==> config.mk <==
export PLATFORM = ihp-sg13g2
export DESIGN_NAME = seq_operator_unit
export DESIGN_NICKNAME = d
export VERILOG_FILES = /design/src/rtl/seq_operator_pkg.sv /design/src/rtl/seq_operator_checker.sv /design/src/rtl/seq_operator_serial_divider.sv /design/src/rtl/seq_operator_unit.sv
export SDC_FILE = /design/constraint.sdc
export NUM_CORES = 2
export LEC_CHECK = 0
export ABC_AREA = 1
export BUFFER_PORTS_ARGS = -buffer_cell sg13g2_buf_4
export CELL_PAD_IN_SITES_DETAIL_PLACEMENT = 1
export CELL_PAD_IN_SITES_GLOBAL_PLACEMENT = 2
export CORE_MARGIN = 22
export CORE_UTILIZATION = 42
export CTS_CLUSTER_DIAMETER = 60
export DETAILED_ROUTE_END_ITERATION = 7
export PLACE_DENSITY_LB_ADDON = 0.1
export SLEW_MARGIN = 20
export SYNTH_ARGS = -nofsm -noshare
export SYNTH_HDL_FRONTEND = slang
export SYNTH_SLANG_ARGS = --single-unit
==> constraint.sdc <==
create_clock -name clk -period 6.2 [get_ports clk]
set_clock_uncertainty 0.1 [all_clocks]
set_input_delay 0.62 -clock clk [delete_from_list [all_inputs] [get_ports clk]]
set_output_delay 0.62 -clock clk [all_outputs]
set_load 0.005 [all_outputs]
==> src/rtl/seq_operator_pkg.sv <==
// Shared opcode/state types and the single-cycle operator evaluator for the
// sequential operator unit.
package seq_operator_pkg;

    // Widest operand the single-cycle evaluator is built for; instances use
    // the low WIDTH bits of it.
    localparam int MAX_WIDTH = 128;
    localparam int IDX_W     = $clog2(MAX_WIDTH);

    localparam logic [MAX_WIDTH-1:0] MAX_ONE  = {{(MAX_WIDTH-1){1'b0}}, 1'b1};
    localparam logic [MAX_WIDTH-1:0] MAX_ZERO = {MAX_WIDTH{1'b0}};
    localparam logic [MAX_WIDTH-1:0] MAX_ONES = {MAX_WIDTH{1'b1}};

    typedef enum logic [3:0] {
        OP_ADD  = 4'd0,
        OP_SUB  = 4'd1,
        OP_MUL  = 4'd2,
        OP_DIV  = 4'd3,
        OP_MOD  = 4'd4,
        OP_AND  = 4'd5,
        OP_OR   = 4'd6,
        OP_XOR  = 4'd7,
        OP_XNOR = 4'd8,
        OP_SHL  = 4'd9,
        OP_SHR  = 4'd10,
        OP_ASHR = 4'd11,
        OP_RAND = 4'd12,
        OP_ROR  = 4'd13,
        OP_RXOR = 4'd14,
        OP_LT   = 4'd15
    } op_e;

    typedef enum logic [1:0] {
        ST_IDLE   = 2'd0,
        ST_DIVIDE = 2'd1,
        ST_FIXUP  = 2'd2,
        ST_DONE   = 2'd3
    } state_e;

    // Evaluate every operator except DIV/MOD on zero-extended operands of
    // 'width' significant bits. The result is masked to 'width' bits.
    function automatic logic [MAX_WIDTH-1:0] eval_op(
        input op_e                  op,
        input logic                 sgn,
        input logic [MAX_WIDTH-1:0] a,
        input logic [MAX_WIDTH-1:0] b,
        input int unsigned          width
    );
        logic [MAX_WIDTH-1:0] mask;
        logic [MAX_WIDTH-1:0] res;
        logic [IDX_W-1:0]     msb_idx;
        logic                 a_msb;
        logic                 b_msb;
        logic                 fill;
        logic                 lt;
        logic                 big_shift;

        msb_idx = IDX_W'(width - 32'd1);
        if (width >= MAX_WIDTH) begin
            mask = MAX_ONES;
        end else begin
            mask = (MAX_ONE << width) - MAX_ONE;
        end
        a_msb     = a[msb_idx];
        b_msb     = b[msb_idx];
        fill      = sgn & a_msb;
        big_shift = (b >= MAX_WIDTH'(width));
        // Signed compare: differing sign bits decide directly.
        if (sgn && (a_msb != b_msb)) begin
            lt = a_msb;
        end else begin
            lt = (a < b);
        end

        case (op)
            OP_ADD:  res = a + b;
            OP_SUB:  res = a - b;
            OP_MUL:  res = a * b;
            OP_AND:  res = a & b;
            OP_OR:   res = a | b;
            OP_XOR:  res = a ^ b;
            OP_XNOR: res = ~(a ^ b);
            OP_SHL:  res = big_shift ? MAX_ZERO : (a << b);
            OP_SHR:  res = big_shift ? MAX_ZERO : (a >> b);
            OP_ASHR: begin
                if (big_shift) begin
                    res = fill ? mask : MAX_ZERO;
                end else begin
                    res = (a >> b) | (fill ? (mask & ~(mask >> b)) : MAX_ZERO);
                end
            end
            OP_RAND: res = {{(MAX_WIDTH-1){1'b0}}, (a == mask)};
            OP_ROR:  res = {{(MAX_WIDTH-1){1'b0}}, (a != MAX_ZERO)};
            OP_RXOR: res = {{(MAX_WIDTH-1){1'b0}}, ^a};
            OP_LT:   res = {{(MAX_WIDTH-1){1'b0}}, lt};
            default: res = MAX_ZERO;
        endcase
        return res & mask;
    endfunction

endpackage

==> src/rtl/seq_operator_checker.sv <==
// Protocol properties of the operator unit's result channel.
module seq_operator_checker
    import seq_operator_pkg::*;
#(
    parameter int WIDTH = 32
) (
    input logic             clk,
    input logic             rst,
    input state_e           state,
    input logic             out_valid,
    input logic             out_ready,
    input logic [WIDTH-1:0] result
);

    // A presented result must not change until the consumer takes it.
    a_result_stable: assert property (@(posedge clk) disable iff (rst)
        (out_valid && !out_ready) |=> $stable(result));

    // An idle unit never claims to hold a result.
    a_no_valid_in_idle: assert property (@(posedge clk) disable iff (rst)
        (state == ST_IDLE) |-> !out_valid);

endmodule

==> src/rtl/seq_operator_serial_divider.sv <==
// Restoring serial divider on unsigned magnitudes: one quotient bit per
// cycle, WIDTH cycles per division. Sign handling is left to the caller.
module serial_divider #(
    parameter int WIDTH = 32
) (
    input  logic             clk,
    input  logic             rst,
    input  logic             i_start,
    input  logic [WIDTH-1:0] i_dividend,
    input  logic [WIDTH-1:0] i_divisor,
    output logic             o_last,
    output logic [WIDTH-1:0] o_quotient,
    output logic [WIDTH-1:0] o_remainder
);

    localparam int CW = (WIDTH > 2) ? $clog2(WIDTH) : 1;

    logic             r_busy;
    logic [CW-1:0]    r_cnt;
    logic [WIDTH-1:0] r_quo;
    logic [WIDTH-1:0] r_rem;
    logic [WIDTH-1:0] r_dvs;

    logic [WIDTH:0]   w_shift;
    logic [WIDTH:0]   w_diff;
    logic             w_fits;

    // The partial remainder stays below the divisor, so WIDTH+1 bits hold
    // the shifted value and the trial subtraction without overflow.
    assign w_shift = {r_rem, r_quo[WIDTH-1]};
    assign w_diff  = w_shift - {1'b0, r_dvs};
    assign w_fits  = ~w_diff[WIDTH];

    // Load on start, then shift in one quotient bit per cycle until the counter expires.
    always_ff @(posedge clk or posedge rst) begin
        if (rst) begin
            r_busy <= 1'b0;
            r_cnt  <= {CW{1'b0}};
            r_quo  <= {WIDTH{1'b0}};
            r_rem  <= {WIDTH{1'b0}};
            r_dvs  <= {WIDTH{1'b0}};
        end else if (i_start) begin
            r_busy <= 1'b1;
            r_cnt  <= CW'(WIDTH - 1);
            r_quo  <= i_dividend;
            r_rem  <= {WIDTH{1'b0}};
            r_dvs  <= i_divisor;
        end else if (r_busy) begin
            r_quo  <= {r_quo[WIDTH-2:0], w_fits};
            r_rem  <= w_fits ? w_diff[WIDTH-1:0] : w_shift[WIDTH-1:0];
            r_cnt  <= r_cnt - {{(CW-1){1'b0}}, 1'b1};
            r_busy <= (r_cnt != {CW{1'b0}});
        end else begin
            r_busy <= r_busy;
        end
    end

    assign o_last      = r_busy & (r_cnt == {CW{1'b0}});
    assign o_quotient  = r_quo;
    assign o_remainder = r_rem;

endmodule

==> src/rtl/seq_operator_unit.sv <==
// Handshaked operator engine: single-cycle operators plus an iterative
// signed/unsigned divider for DIV and MOD.
module seq_operator_unit
    import seq_operator_pkg::*;
#(
    parameter int WIDTH = 32
) (
    input  logic             clk,
    input  logic             rst,
    input  logic             in_valid,
    output logic             in_ready,
    input  logic [3:0]       op,
    input  logic             is_signed,
    input  logic [WIDTH-1:0] a,
    input  logic [WIDTH-1:0] b,
    output logic             out_valid,
    input  logic             out_ready,
    output logic [WIDTH-1:0] result,
    output logic             div_by_zero
);

    localparam logic [WIDTH-1:0] ONE_W  = {{(WIDTH-1){1'b0}}, 1'b1};
    localparam logic [WIDTH-1:0] ZERO_W = {WIDTH{1'b0}};
    localparam logic [WIDTH-1:0] ONES_W = {WIDTH{1'b1}};

    state_e           r_state;
    state_e           w_next_state;
    op_e              r_op;
    logic             r_signed;
    logic [WIDTH-1:0] r_a;
    logic [WIDTH-1:0] r_b;
    logic             r_neg_q;
    logic             r_neg_r;
    logic [WIDTH-1:0] r_result;
    logic             r_dbz;

    logic             w_accept;
    logic             w_is_div_in;
    logic             w_div_start;
    logic             w_a_neg;
    logic             w_b_neg;
    logic [WIDTH-1:0] w_a_mag;
    logic [WIDTH-1:0] w_b_mag;
    logic             w_div_last;
    logic [WIDTH-1:0] w_div_quo;
    logic [WIDTH-1:0] w_div_rem;
    logic [WIDTH-1:0] w_eval;
    logic [WIDTH-1:0] w_fix_result;
    logic             w_fix_dbz;

    assign w_accept    = in_valid & (r_state == ST_IDLE);
    assign w_is_div_in = (op == OP_DIV) | (op == OP_MOD);
    assign w_div_start = w_accept & w_is_div_in & (b != ZERO_W);

    // Magnitudes feed the divider straight from the accepted operands.
    assign w_a_neg = is_signed & a[WIDTH-1];
    assign w_b_neg = is_signed & b[WIDTH-1];
    assign w_a_mag = w_a_neg ? ((~a) + ONE_W) : a;
    assign w_b_mag = w_b_neg ? ((~b) + ONE_W) : b;

    serial_divider #(
        .WIDTH (WIDTH)
    ) u_divider (
        .clk         (clk),
        .rst         (rst),
        .i_start     (w_div_start),
        .i_dividend  (w_a_mag),
        .i_divisor   (w_b_mag),
        .o_last      (w_div_last),
        .o_quotient  (w_div_quo),
        .o_remainder (w_div_rem)
    );

    assign w_eval = WIDTH'(eval_op(r_op, r_signed, MAX_WIDTH'(r_a), MAX_WIDTH'(r_b), WIDTH));

    // Select the value latched in FIXUP: sign-corrected divider output,
    // the divide-by-zero convention, or the single-cycle operator result.
    always_comb begin
        w_fix_result = ZERO_W;
        w_fix_dbz    = 1'b0;
        if ((r_op == OP_DIV) || (r_op == OP_MOD)) begin
            if (r_b == ZERO_W) begin
                w_fix_dbz    = 1'b1;
                w_fix_result = (r_op == OP_DIV) ? ONES_W : r_a;
            end else if (r_op == OP_DIV) begin
                w_fix_result = r_neg_q ? ((~w_div_quo) + ONE_W) : w_div_quo;
            end else begin
                w_fix_result = r_neg_r ? ((~w_div_rem) + ONE_W) : w_div_rem;
            end
        end else begin
            w_fix_result = w_eval;
        end
    end

    // Next-state logic of the control FSM.
    always_comb begin
        w_next_state = r_state;
        case (r_state)
            ST_IDLE: begin
                if (w_div_start) begin
                    w_next_state = ST_DIVIDE;
                end else if (w_accept) begin
                    w_next_state = ST_FIXUP;
                end else begin
                    w_next_state = ST_IDLE;
                end
            end
            ST_DIVIDE: begin
                if (w_div_last) begin
                    w_next_state = ST_FIXUP;
                end else begin
                    w_next_state = ST_DIVIDE;
                end
            end
            ST_FIXUP: w_next_state = ST_DONE;
            ST_DONE: begin
                if (out_ready) begin
                    w_next_state = ST_IDLE;
                end else begin
                    w_next_state = ST_DONE;
                end
            end
            default: w_next_state = ST_IDLE;
        endcase
    end

    // State register of the control FSM.
    always_ff @(posedge clk or posedge rst) begin
        if (rst) begin
            r_state <= ST_IDLE;
        end else begin
            r_state <= w_next_state;
        end
    end

    // Capture the operation on acceptance so later input changes are ignored.
    always_ff @(posedge clk or posedge rst) begin
        if (rst) begin
            r_op     <= OP_ADD;
            r_signed <= 1'b0;
            r_a      <= ZERO_W;
            r_b      <= ZERO_W;
            r_neg_q  <= 1'b0;
            r_neg_r  <= 1'b0;
        end else if (w_accept) begin
            r_op     <= op_e'(op);
            r_signed <= is_signed;
            r_a      <= a;
            r_b      <= b;
            r_neg_q  <= w_a_neg ^ w_b_neg;
            r_neg_r  <= w_a_neg;
        end else begin
            r_op     <= r_op;
        end
    end

    // Latch the final result once, in FIXUP, and hold it through DONE.
    always_ff @(posedge clk or posedge rst) begin
        if (rst) begin
            r_result <= ZERO_W;
            r_dbz    <= 1'b0;
        end else if (r_state == ST_FIXUP) begin
            r_result <= w_fix_result;
            r_dbz    <= w_fix_dbz;
        end else begin
            r_result <= r_result;
        end
    end

    assign in_ready    = (r_state == ST_IDLE);
    assign out_valid   = (r_state == ST_DONE);
    assign result      = r_result;
    assign div_by_zero = r_dbz;

    seq_operator_checker #(
        .WIDTH (WIDTH)
    ) u_checker (
        .clk       (clk),
        .rst       (rst),
        .state     (r_state),
        .out_valid (out_valid),
        .out_ready (out_ready),
        .result    (r_result)
    );

endmodule

==> ihp-sg13g2_excerpts/config.mk <==
# Excerpt of ihp-sg13g2/config.mk
# A value set with ?= is a default, which the design's own settings replace.
export DONT_USE_CELLS += \
sg13g2_lgcp_1 \
sg13g2_sighold \
sg13g2_slgcp_1 \
sg13g2_dfrbp_2
export IO_PLACER_V ?= Metal2
export IO_PLACER_H ?= Metal3
export CORE_MARGIN ?= 17.5
export PLACE_DENSITY ?= 0.65
export MIN_ROUTING_LAYER    ?= Metal2
export MAX_ROUTING_LAYER    ?= Metal5
==> ihp-sg13g2_excerpts/tech.lef <==
# Excerpt of ihp-sg13g2/lef/sg13g2_tech.lef
LAYER Metal2
  TYPE ROUTING ;
  DIRECTION VERTICAL ;
  PITCH 0.48 ;
  WIDTH 0.20 ;
END Metal2
LAYER Metal3
  TYPE ROUTING ;
  DIRECTION HORIZONTAL ;
  PITCH 0.42 ;
  WIDTH 0.20 ;
END Metal3
LAYER Metal4
  TYPE ROUTING ;
  DIRECTION VERTICAL ;
  PITCH 0.48 ;
  WIDTH 0.20 ;
END Metal4
LAYER Metal5
  TYPE ROUTING ;
  DIRECTION HORIZONTAL ;
  PITCH 0.42 ;
  WIDTH 0.20 ;
END Metal5
# Excerpt of ihp-sg13g2/lef/sg13g2_stdcell.lef
SITE CoreSite
  CLASS CORE ;
  SIZE 0.48 BY 3.78 ;
END CoreSite
==> ihp-sg13g2_excerpts/setRC.tcl <==
# Excerpt of ihp-sg13g2/setRC.tcl
# Resistance in kohm and capacitance in pF, per um of wire. Final timing uses extracted values instead.
set_layer_rc -layer Metal2 -resistance 2.53519E-03 -capacitance 1.69121E-04
set_layer_rc -layer Metal3 -resistance 1.54329E-03 -capacitance 1.82832E-04
set_layer_rc -layer Metal4 -resistance 6.31424E-04 -capacitance 1.66454E-04
set_layer_rc -layer Metal5 -resistance 6.84051E-04 -capacitance 8.57431E-05
set_wire_rc -signal -resistance 2.07259E-03 -capacitance 1.73072E-04
set_wire_rc -clock -resistance 2.48603E-03 -capacitance 1.44812E-04
==> ihp-sg13g2_excerpts/cells.lib <==
/* Parts of the Liberty data used for synthesis and timing (excerpt, values as in the source).
   Cells: for some kinds of gate, the type with the most total area after synthesis. Some cells of
   the worst setup path after layout are included. Delay tables are given for some arcs of that
   path. Further tables are examples, with their first few index points only. Other cells,
   attributes and tables are omitted. */
/* ihp-sg13g2/lib/sg13g2_stdcell_typ_1p20V_25C.lib */
library (sg13g2_stdcell_typ_1p20V_25C) {
  delay_model : table_lookup;
  capacitive_load_unit (1,pf);
  leakage_power_unit : "1pW";
  time_unit : "1ns";
  voltage_unit : "1V";
  nom_temperature : 25;
  nom_voltage : 1.2;
  operating_conditions (sg13g2_stdcell_typ_1p20V_25C) {
    process : 1;
    temperature : 25;
    voltage : 1.2;
  }
  power_lut_template (POWER_7x7ds1) {
    variable_1 : input_transition_time;
    variable_2 : total_output_net_capacitance;
  }
  lu_table_template (TIMING_DELAY_7x7ds1) {
    variable_1 : input_net_transition;
    variable_2 : total_output_net_capacitance;
  }
  power_lut_template (passive_POWER_7x1ds1) {
    variable_1 : input_transition_time;
  }
  cell (sg13g2_a21oi_1) {
    area : 9.072;
    cell_leakage_power : 114.477;
    pin (Y) {
      direction : "output";
      function : "!((A1*A2)+B1)";
    }
    pin (A1) {
      direction : "input";
      capacitance : 0.00301392;
      rise_capacitance : 0.00298592;
      fall_capacitance : 0.00304192;
    }
    pin (A2) {
      direction : "input";
      capacitance : 0.00304949;
      rise_capacitance : 0.00309582;
      fall_capacitance : 0.00300316;
    }
    pin (B1) {
      direction : "input";
      capacitance : 0.00287829;
      rise_capacitance : 0.0029488;
      fall_capacitance : 0.00280779;
    }
  }
  cell (sg13g2_dfrbpq_1) {
    area : 48.9888;
    cell_leakage_power : 510.516;
    pin (Q) {
      direction : "output";
      function : "IQ";
      timing () {
        related_pin : "CLK";
        timing_sense : non_unate;
        timing_type : rising_edge;
        cell_rise (TIMING_DELAY_7x7ds1) {
          index_1 ("0.0186, 0.0966, 0.174, 0.3294, 0.6408, 1.263, 2.5074");
          index_2 ("0.001, 0.0234, 0.039, 0.0648, 0.108, 0.18, 0.3");
          values ( \
            "0.156312, 0.221556, 0.264872, 0.336742, 0.456284, 0.655461, 0.98727", \
            "0.193883, 0.259702, 0.303134, 0.374646, 0.494267, 0.693571, 1.02603", \
            "0.219552, 0.28525, 0.328671, 0.400172, 0.519756, 0.718981, 1.05283", \
            "0.258003, 0.323679, 0.367198, 0.438686, 0.558207, 0.75734, 1.0894", \
            "0.313349, 0.378983, 0.422406, 0.494019, 0.613563, 0.812697, 1.14462", \
            "0.389671, 0.455303, 0.498808, 0.570266, 0.689911, 0.889149, 1.22102", \
            "0.492522, 0.55849, 0.601935, 0.673454, 0.793027, 0.992345, 1.32417" \
          );
        }
      }
    }
    pin (CLK) {
      direction : "input";
      capacitance : 0.00276968;
      rise_capacitance : 0.00296935;
      fall_capacitance : 0.00253673;
      internal_power () {
        rise_power (passive_POWER_7x1ds1) {
          index_1 ("0.0186, 0.0966, 0.174");
          values ( \
            "0.0110468, 0.0106605, 0.0106869" \
          );
        }
      }
    }
    pin (D) {
      direction : "input";
      capacitance : 0.00141962;
      rise_capacitance : 0.00140953;
      fall_capacitance : 0.00142972;
    }
    pin (RESET_B) {
      direction : "input";
      capacitance : 0.00508666;
      rise_capacitance : 0.00509659;
      fall_capacitance : 0.00507838;
    }
    ff (IQ,IQN) {
      clear : "RESET_B'";
      clocked_on : "CLK";
      next_state : "D";
    }
  }
  cell (sg13g2_nand2_1) {
    area : 7.2576;
    cell_leakage_power : 81.2456;
    pin (Y) {
      direction : "output";
      function : "!(A*B)";
      internal_power () {
        related_pin : "B";
        rise_power (POWER_7x7ds1) {
          index_1 ("0.0186, 0.0966, 0.174");
          index_2 ("0.001, 0.0234, 0.039");
          values ( \
            "0.00191815, 0.00206323, 0.00203896", \
            "0.00176814, 0.00192937, 0.00193448", \
            "0.00188254, 0.00186873, 0.00190522" \
          );
        }
      }
    }
    pin (A) {
      direction : "input";
      capacitance : 0.00288593;
      rise_capacitance : 0.00292764;
      fall_capacitance : 0.00284422;
    }
    pin (B) {
      direction : "input";
      capacitance : 0.00297812;
      rise_capacitance : 0.00309603;
      fall_capacitance : 0.0028602;
    }
  }
  cell (sg13g2_nand3_1) {
    area : 9.072;
    pin (Y) {
      direction : "output";
      function : "!(A*B*C)";
      timing () {
        related_pin : "A";
        timing_sense : negative_unate;
        timing_type : combinational;
        cell_rise (TIMING_DELAY_7x7ds1) {
          index_1 ("0.0186, 0.0966, 0.174, 0.3294, 0.6408, 1.263, 2.5074");
          index_2 ("0.001, 0.0234, 0.039, 0.0648, 0.108, 0.18, 0.3");
          values ( \
            "0.0256186, 0.0893872, 0.132626, 0.204086, 0.323584, 0.523091, 0.854981", \
            "0.0492942, 0.132368, 0.176997, 0.248766, 0.368561, 0.568178, 0.900278", \
            "0.0610425, 0.166523, 0.216295, 0.290763, 0.410918, 0.610094, 0.942383", \
            "0.0764684, 0.219743, 0.282208, 0.3685, 0.496372, 0.6983, 1.03041", \
            "0.093772, 0.296743, 0.380926, 0.493789, 0.64748, 0.868578, 1.20932", \
            "0.109851, 0.394886, 0.516224, 0.669968, 0.874703, 1.14801, 1.53438", \
            "0.116703, 0.512206, 0.685813, 0.909425, 1.19502, 1.56868, 2.06045" \
          );
        }
      }
    }
    pin (A) {
      direction : "input";
      capacitance : 0.00287977;
      rise_capacitance : 0.00291574;
      fall_capacitance : 0.0028438;
    }
    pin (B) {
      direction : "input";
      capacitance : 0.00300949;
      rise_capacitance : 0.00311491;
      fall_capacitance : 0.00290407;
    }
    pin (C) {
      direction : "input";
      capacitance : 0.00297917;
      rise_capacitance : 0.00310025;
      fall_capacitance : 0.00285809;
    }
  }
  cell (sg13g2_xnor2_1) {
    area : 14.5152;
    cell_leakage_power : 194.767;
    pin (Y) {
      direction : "output";
      function : "!(A^B)";
      timing () {
        related_pin : "B";
        timing_sense : non_unate;
        timing_type : combinational;
        cell_rise (TIMING_DELAY_7x7ds1) {
          index_1 ("0.0186, 0.0966, 0.174, 0.3294, 0.6408, 1.263, 2.5074");
          index_2 ("0.001, 0.0234, 0.039, 0.0648, 0.108, 0.18, 0.3");
          values ( \
            "0.04714, 0.18021, 0.270233, 0.418857, 0.667403, 1.08137, 1.77114", \
            "0.0754391, 0.216223, 0.306536, 0.455278, 0.70431, 1.11826, 1.80917", \
            "0.0931871, 0.250497, 0.341779, 0.490536, 0.739384, 1.15429, 1.84316", \
            "0.117208, 0.310498, 0.410206, 0.56315, 0.812356, 1.22616, 1.91621", \
            "0.149833, 0.402467, 0.524303, 0.697577, 0.959387, 1.37655, 2.06584", \
            "0.191337, 0.52849, 0.685582, 0.903255, 1.20989, 1.66133, 2.36013", \
            "0.243792, 0.692733, 0.905899, 1.19166, 1.58563, 2.13011, 2.91259" \
          );
        }
      }
    }
    pin (A) {
      direction : "input";
      capacitance : 0.00562179;
      rise_capacitance : 0.00565498;
      fall_capacitance : 0.0055886;
    }
    pin (B) {
      direction : "input";
      capacitance : 0.00508831;
      rise_capacitance : 0.00510961;
      fall_capacitance : 0.00506701;
    }
  }
}
# Cells and area after synthesis, for the excerpt's cell types
# synth_cell_usage
cell	count	total_area_um2
nand2_1	1464	10625.1
dfrbpq_1	208	10189.7
xnor2_1	555	8055.9
a21oi_1	534	4844.4
nand3_1	351	3184.3
other types (32)	3657	34016.6
total	6769	70916.0

# Slew, load and delay along the final worst setup path
# With extracted wires. A load is pins plus wire; the timer also models wire resistance, so a delay can differ from the table's value at that load.
# layout_launch
kind	reg2reg
launch_clk_at_ns	0.3023
# layout_arcs
cell	arc	edges	wire_delay_in_ns	input_transition_ns	output_load_pF	arc_delay_ns	t_out_ns
dfrbpq_1	CLK to Q	rise to rise	0.0000	0.0243	0.0556	0.3132	0.6155
buf_1	A to X	rise to rise	0.0017	0.2298	0.0616	0.2869	0.9041
nand2_2	B to Y	rise to fall	0.0024	0.2551	0.0115	0.1136	1.0202
o21ai_1	A2 to Y	fall to rise	0.0001	0.0706	0.0062	0.1155	1.1358
xnor2_1	B to Y	rise to rise	0.0000	0.0999	0.0123	0.1476	1.2835
nand2b_2	B to Y	rise to fall	0.0001	0.1340	0.0250	0.1238	1.4074
nand3b_1	C to Y	fall to rise	0.0001	0.1022	0.0295	0.1597	1.5671
nand2_1	A to Y	rise to fall	0.0002	0.1420	0.0078	0.0990	1.6663
inv_1	A to Y	fall to rise	0.0001	0.0743	0.0036	0.0436	1.7099
nand3_1	C to Y	rise to fall	0.0000	0.0333	0.0223	0.1915	1.9015
nand3_1	B to Y	fall to rise	0.0001	0.2025	0.0139	0.1367	2.0383
nand3_1	A to Y	rise to fall	0.0000	0.1037	0.0212	0.2055	2.2439
[... 18 more ...]	-	-	-	-	-	-	-
nand3_1	A to Y	rise to fall	0.0005	0.0611	0.0120	0.1275	4.4101
nand2_2	A to Y	fall to rise	0.0001	0.1220	0.0075	0.0559	4.4661
nand2b_2	B to Y	rise to fall	0.0001	0.0467	0.0086	0.0530	4.5192
o21ai_1	A2 to Y	fall to rise	0.0000	0.0416	0.0119	0.1449	4.6642
nand2b_2	B to Y	rise to fall	0.0002	0.1488	0.0118	0.0888	4.7533
nand3_1	A to Y	fall to rise	0.0002	0.0659	0.0084	0.0647	4.8182
nand3b_1	B to Y	rise to fall	0.0001	0.0553	0.0106	0.1278	4.9461
nand2_2	A to Y	fall to rise	0.0001	0.1117	0.0100	0.0594	5.0056
nand2_2	A to Y	rise to fall	0.0001	0.0461	0.0061	0.0472	5.0529
nand2b_2	B to Y	fall to rise	0.0000	0.0348	0.0042	0.0290	5.0819
nand3_1	A to Y	rise to fall	0.0000	0.0287	0.0307	0.2279	5.3098
a21oi_2	A1 to Y	fall to rise	0.0017	0.2759	0.0041	0.1022	5.4137
# layout_path_end
arrival_time_ns	5.4137
required_time_ns	6.2762
path_slack_ns	0.8625

==> metrics.txt <==
layout cell share with drive strength beyond 1=0.0515; Tcrit/Tclk final=0.861; crit-path max FO=8; Chip Height=455 microns; HPWL after detailed placement=around 200,000 microns; failing checks=fanout limit; Synth Net Count=6,842; RSZ-0062 raised after global routing=false; CP Launch Type=flop; kind of cell adding the most delay to the critical path=simple AND/OR/NAND/NOR gates; Stages on worst setup path=41; Setup crit end=result[28]$_DFFE_PP0P_; Fillers=13,300; crit-path max cell delay=0.31 ns; Slowest-stage cell, CP=dfrbpq_1; Pre-Repair DR Iteration Count=7; hold buffer count at cts=0; CORE AREA=0.168 sq mm; width of the die=455 microns; gr ovfl total=0; Synthesis Warnings=1; status=finished with violations; Site Rows=between 100 and 150; r2r endpoint=result[28]$_DFFE_PP0P_; Mapped Cells=6,769; Top cell by count, worst path=nand3_1; CP Class=flop to flop; CTS sink count=208; Reg clk slew, reported paths=roughly 0.020 ns; reg2reg setup slack=0.86 ns; initial core utilization=0.423; max-fanout violation count=1; CP endpoint kind=flop; initial antenna violation count=1; final antenna-violating net count=0; largest net degree at the start of global routing=9; syn avg cell area=10.5 sq um; Worst Path Arrival=5.41 ns; NumNets Final=around 7,000; dominant synthesized flop cell=dfrbpq_1; Worst Reg-to-Reg Cells=41; H-tree Lvls=3; synth unique cells=37; Hold Crit Class=flop to flop; #FFs+latches synth=roughly 210; via count=43,400; register area=0.0102 sq mm; Die Footprint=0.207 sq mm; CP Launch Point=r_a[2]$_DFFE_PP0P_; PostCTS Resize Cnt=0; # Max-Cap Violations=0; clock latency on the worst-skew pair=0.31 ns; hold path startpoint=r_a[24]$_DFFE_PP0P_; Buffers on Ports=107; TritonCTS Buffers=50; WL per Instance=33.0 microns; well tap count=0; setup TNS=0 ns; Crit Reg-Reg Startpoint=r_a[2]$_DFFE_PP0P_; CP bufs+invs=2; Root Buffer=buf_16; vias per inst=6.26; worst-case clock buffer depth=3; Final Routed Wirelength=229,000 microns; DR iter-0 viols=2,734; Least-Margin Pin Slew=0.956 ns; multi-input logic area=0.0518 sq mm; vias in the first global route=~44,000; Slew Viols, Final=0; # setup viols final=0; I/O Pins=108; routability cong.=0.603; maximum clock rate=187 MHz; setup repair bufs after CTS=0; post-route minimum period=roughly 5.3 ns; WP data required=6.28 ns; GRT Util Overall=0.140; Area growth syn-to-layout=4.27%; endpoints failing hold=0; area of the mapped netlist=0.0709 sq mm; first-pass GRT wire length=331,000 microns; post-route DRC violation count=0; Relative slew margins=0.619; post-synthesis sequential area ratio=0.144; TritonCTS clock tree=done
==> metrics by stage <==
step	std cells	setup slack, ns	util	area (sq um)	hold slack [ns]
floorplan	6769	1.75	-	70900	0.167
global placement	6847	1.01	0.422	70800	0.178
detailed placement	6847	0.838	0.422	70800	0.183
CTS	6932	0.786	0.441	73900	0.191
global route	6932	0.140	0.441	73900	0.210
finish	6933	0.863	0.441	73900	0.187
==> worst reg2reg max path: cells and delay by family, from the launching register on <==
family	cells	stage delay [ns]
simple gates	35	3.97
flops	1	0.31
compound gates	3	0.36
xor+xnor	1	0.15
buf+inv	2	0.33
==> sequential cells by signal, indices dropped and copies added, names as in the netlist <==
signal	flops
r_b	32
u_divider.r_busy	1
result	32
r_signed	1
r_neg_r	1
r_neg_q	1
div_by_zero	1
r_state	2
r_op	4
r_a	32
u_divider.o_quotient	32
u_divider.o_remainder	32
u_divider.r_dvs	32
u_divider.r_cnt	5
==> area by class of cell <==
type	count	share of cell area
flip-flops and latches	208	0.138
inverters	769	0.0576
clock buffers	69	0.0411
repair buffers	522	0.0618
clock inverters	16	0.00174
multi-input cells	5348	0.700
diodes	1	0.0000736
==> synthesized netlist by cell type, drive strengths merged (32+ instances only) <==
master | number | area [sq um]
a21o | 85 | 1080
nor2 | 638 | 4690
buf | 444 | 4720
xor2 | 422 | 6130
o21ai | 476 | 4320
nand2b | 161 | 1510
nor2b | 122 | 1110
nand3 | 351 | 3180
dfrbpq | 208 | 10200
xnor2 | 555 | 8060
a22oi | 91 | 987
a221oi | 48 | 697
mux2 | 33 | 599
nor4 | 41 | 457
nand2 | 1562 | 11700
and2 | 88 | 798
a21oi | 549 | 5060
nand4 | 32 | 348
nand3b | 35 | 445
nor3 | 40 | 370
inv | 769 | 4260
==> cells in the final DEF, fill, tap and decap left out <==
cell,synthesis,final
nand2_1,1464,1464
inv_1,743,748
nor2_1,621,621
xnor2_1,555,555
a21oi_1,534,534
o21ai_1,476,476
xor2_1,422,422
buf_1,262,412
nand3_1,351,351
dfrbpq_1,208,208
nand2b_1,152,152
nor2b_1,122,122
buf_4,72,107
nand2_2,98,98
a22oi_1,91,91
and2_1,88,88
a21o_1,85,85
buf_16,7,65
a221oi_1,48,48
nor4_1,40,40
nor3_1,39,39
nand3b_1,35,35
mux2_1,33,33
nand4_1,32,32
inv_2,19,24
nor2_2,17,17
a21oi_2,15,15
inv_4,7,13
and3_1,10,10
nand2b_2,9,9
or2_1,7,7
buf_8,36,4
buf_2,67,3
antennanp,0,1
nor4_2,1,1
and4_1,1,1
nor3_2,1,1
or4_1,1,1
==> how the worst min path moves through the flow <==
stage,end,depth (start not counted)
final,r_a[24]$_DFFE_PP0P_,2
after global routing,result[10]$_DFFE_PP0P_,2
after CTS,r_a[24]$_DFFE_PP0P_,2
after detailed placement,r_a[24]$_DFFE_PP0P_,2
after global placement,r_b[22]$_DFFE_PP0P_,2
after floorplan,u_divider.r_dvs[2]$_DFFE_PP0P_,2
==> per-layer routing <==
metal,GRT usage,wire length [microns],vias up,share of wire
Metal5,0.00114,737,-,0.0032
Metal4,0.0114,13900,54,0.061
Metal3,0.227,102000,1276,0.45
Metal2,0.330,112000,20200,0.49
Metal1,-,-,21800,-
==> logic make-up (layout without fill, tap and decap cells) <==
family                    Yosys count  after routing  synth area share
AOI/OAI and AO/OA                1249           1249             0.171
xor gates and xnor gates          977            977             0.200
buffers and inverters            1213           1376             0.127
DFF                               208            208             0.144
muxes                              33             33           0.00844
other                               0              1                 0
and+or+nand+nor                  3089           3089             0.350
Power is left out: the tool's default activity adds up to more than one toggle a clock period on the data nets, which glitch-free logic cannot reach.
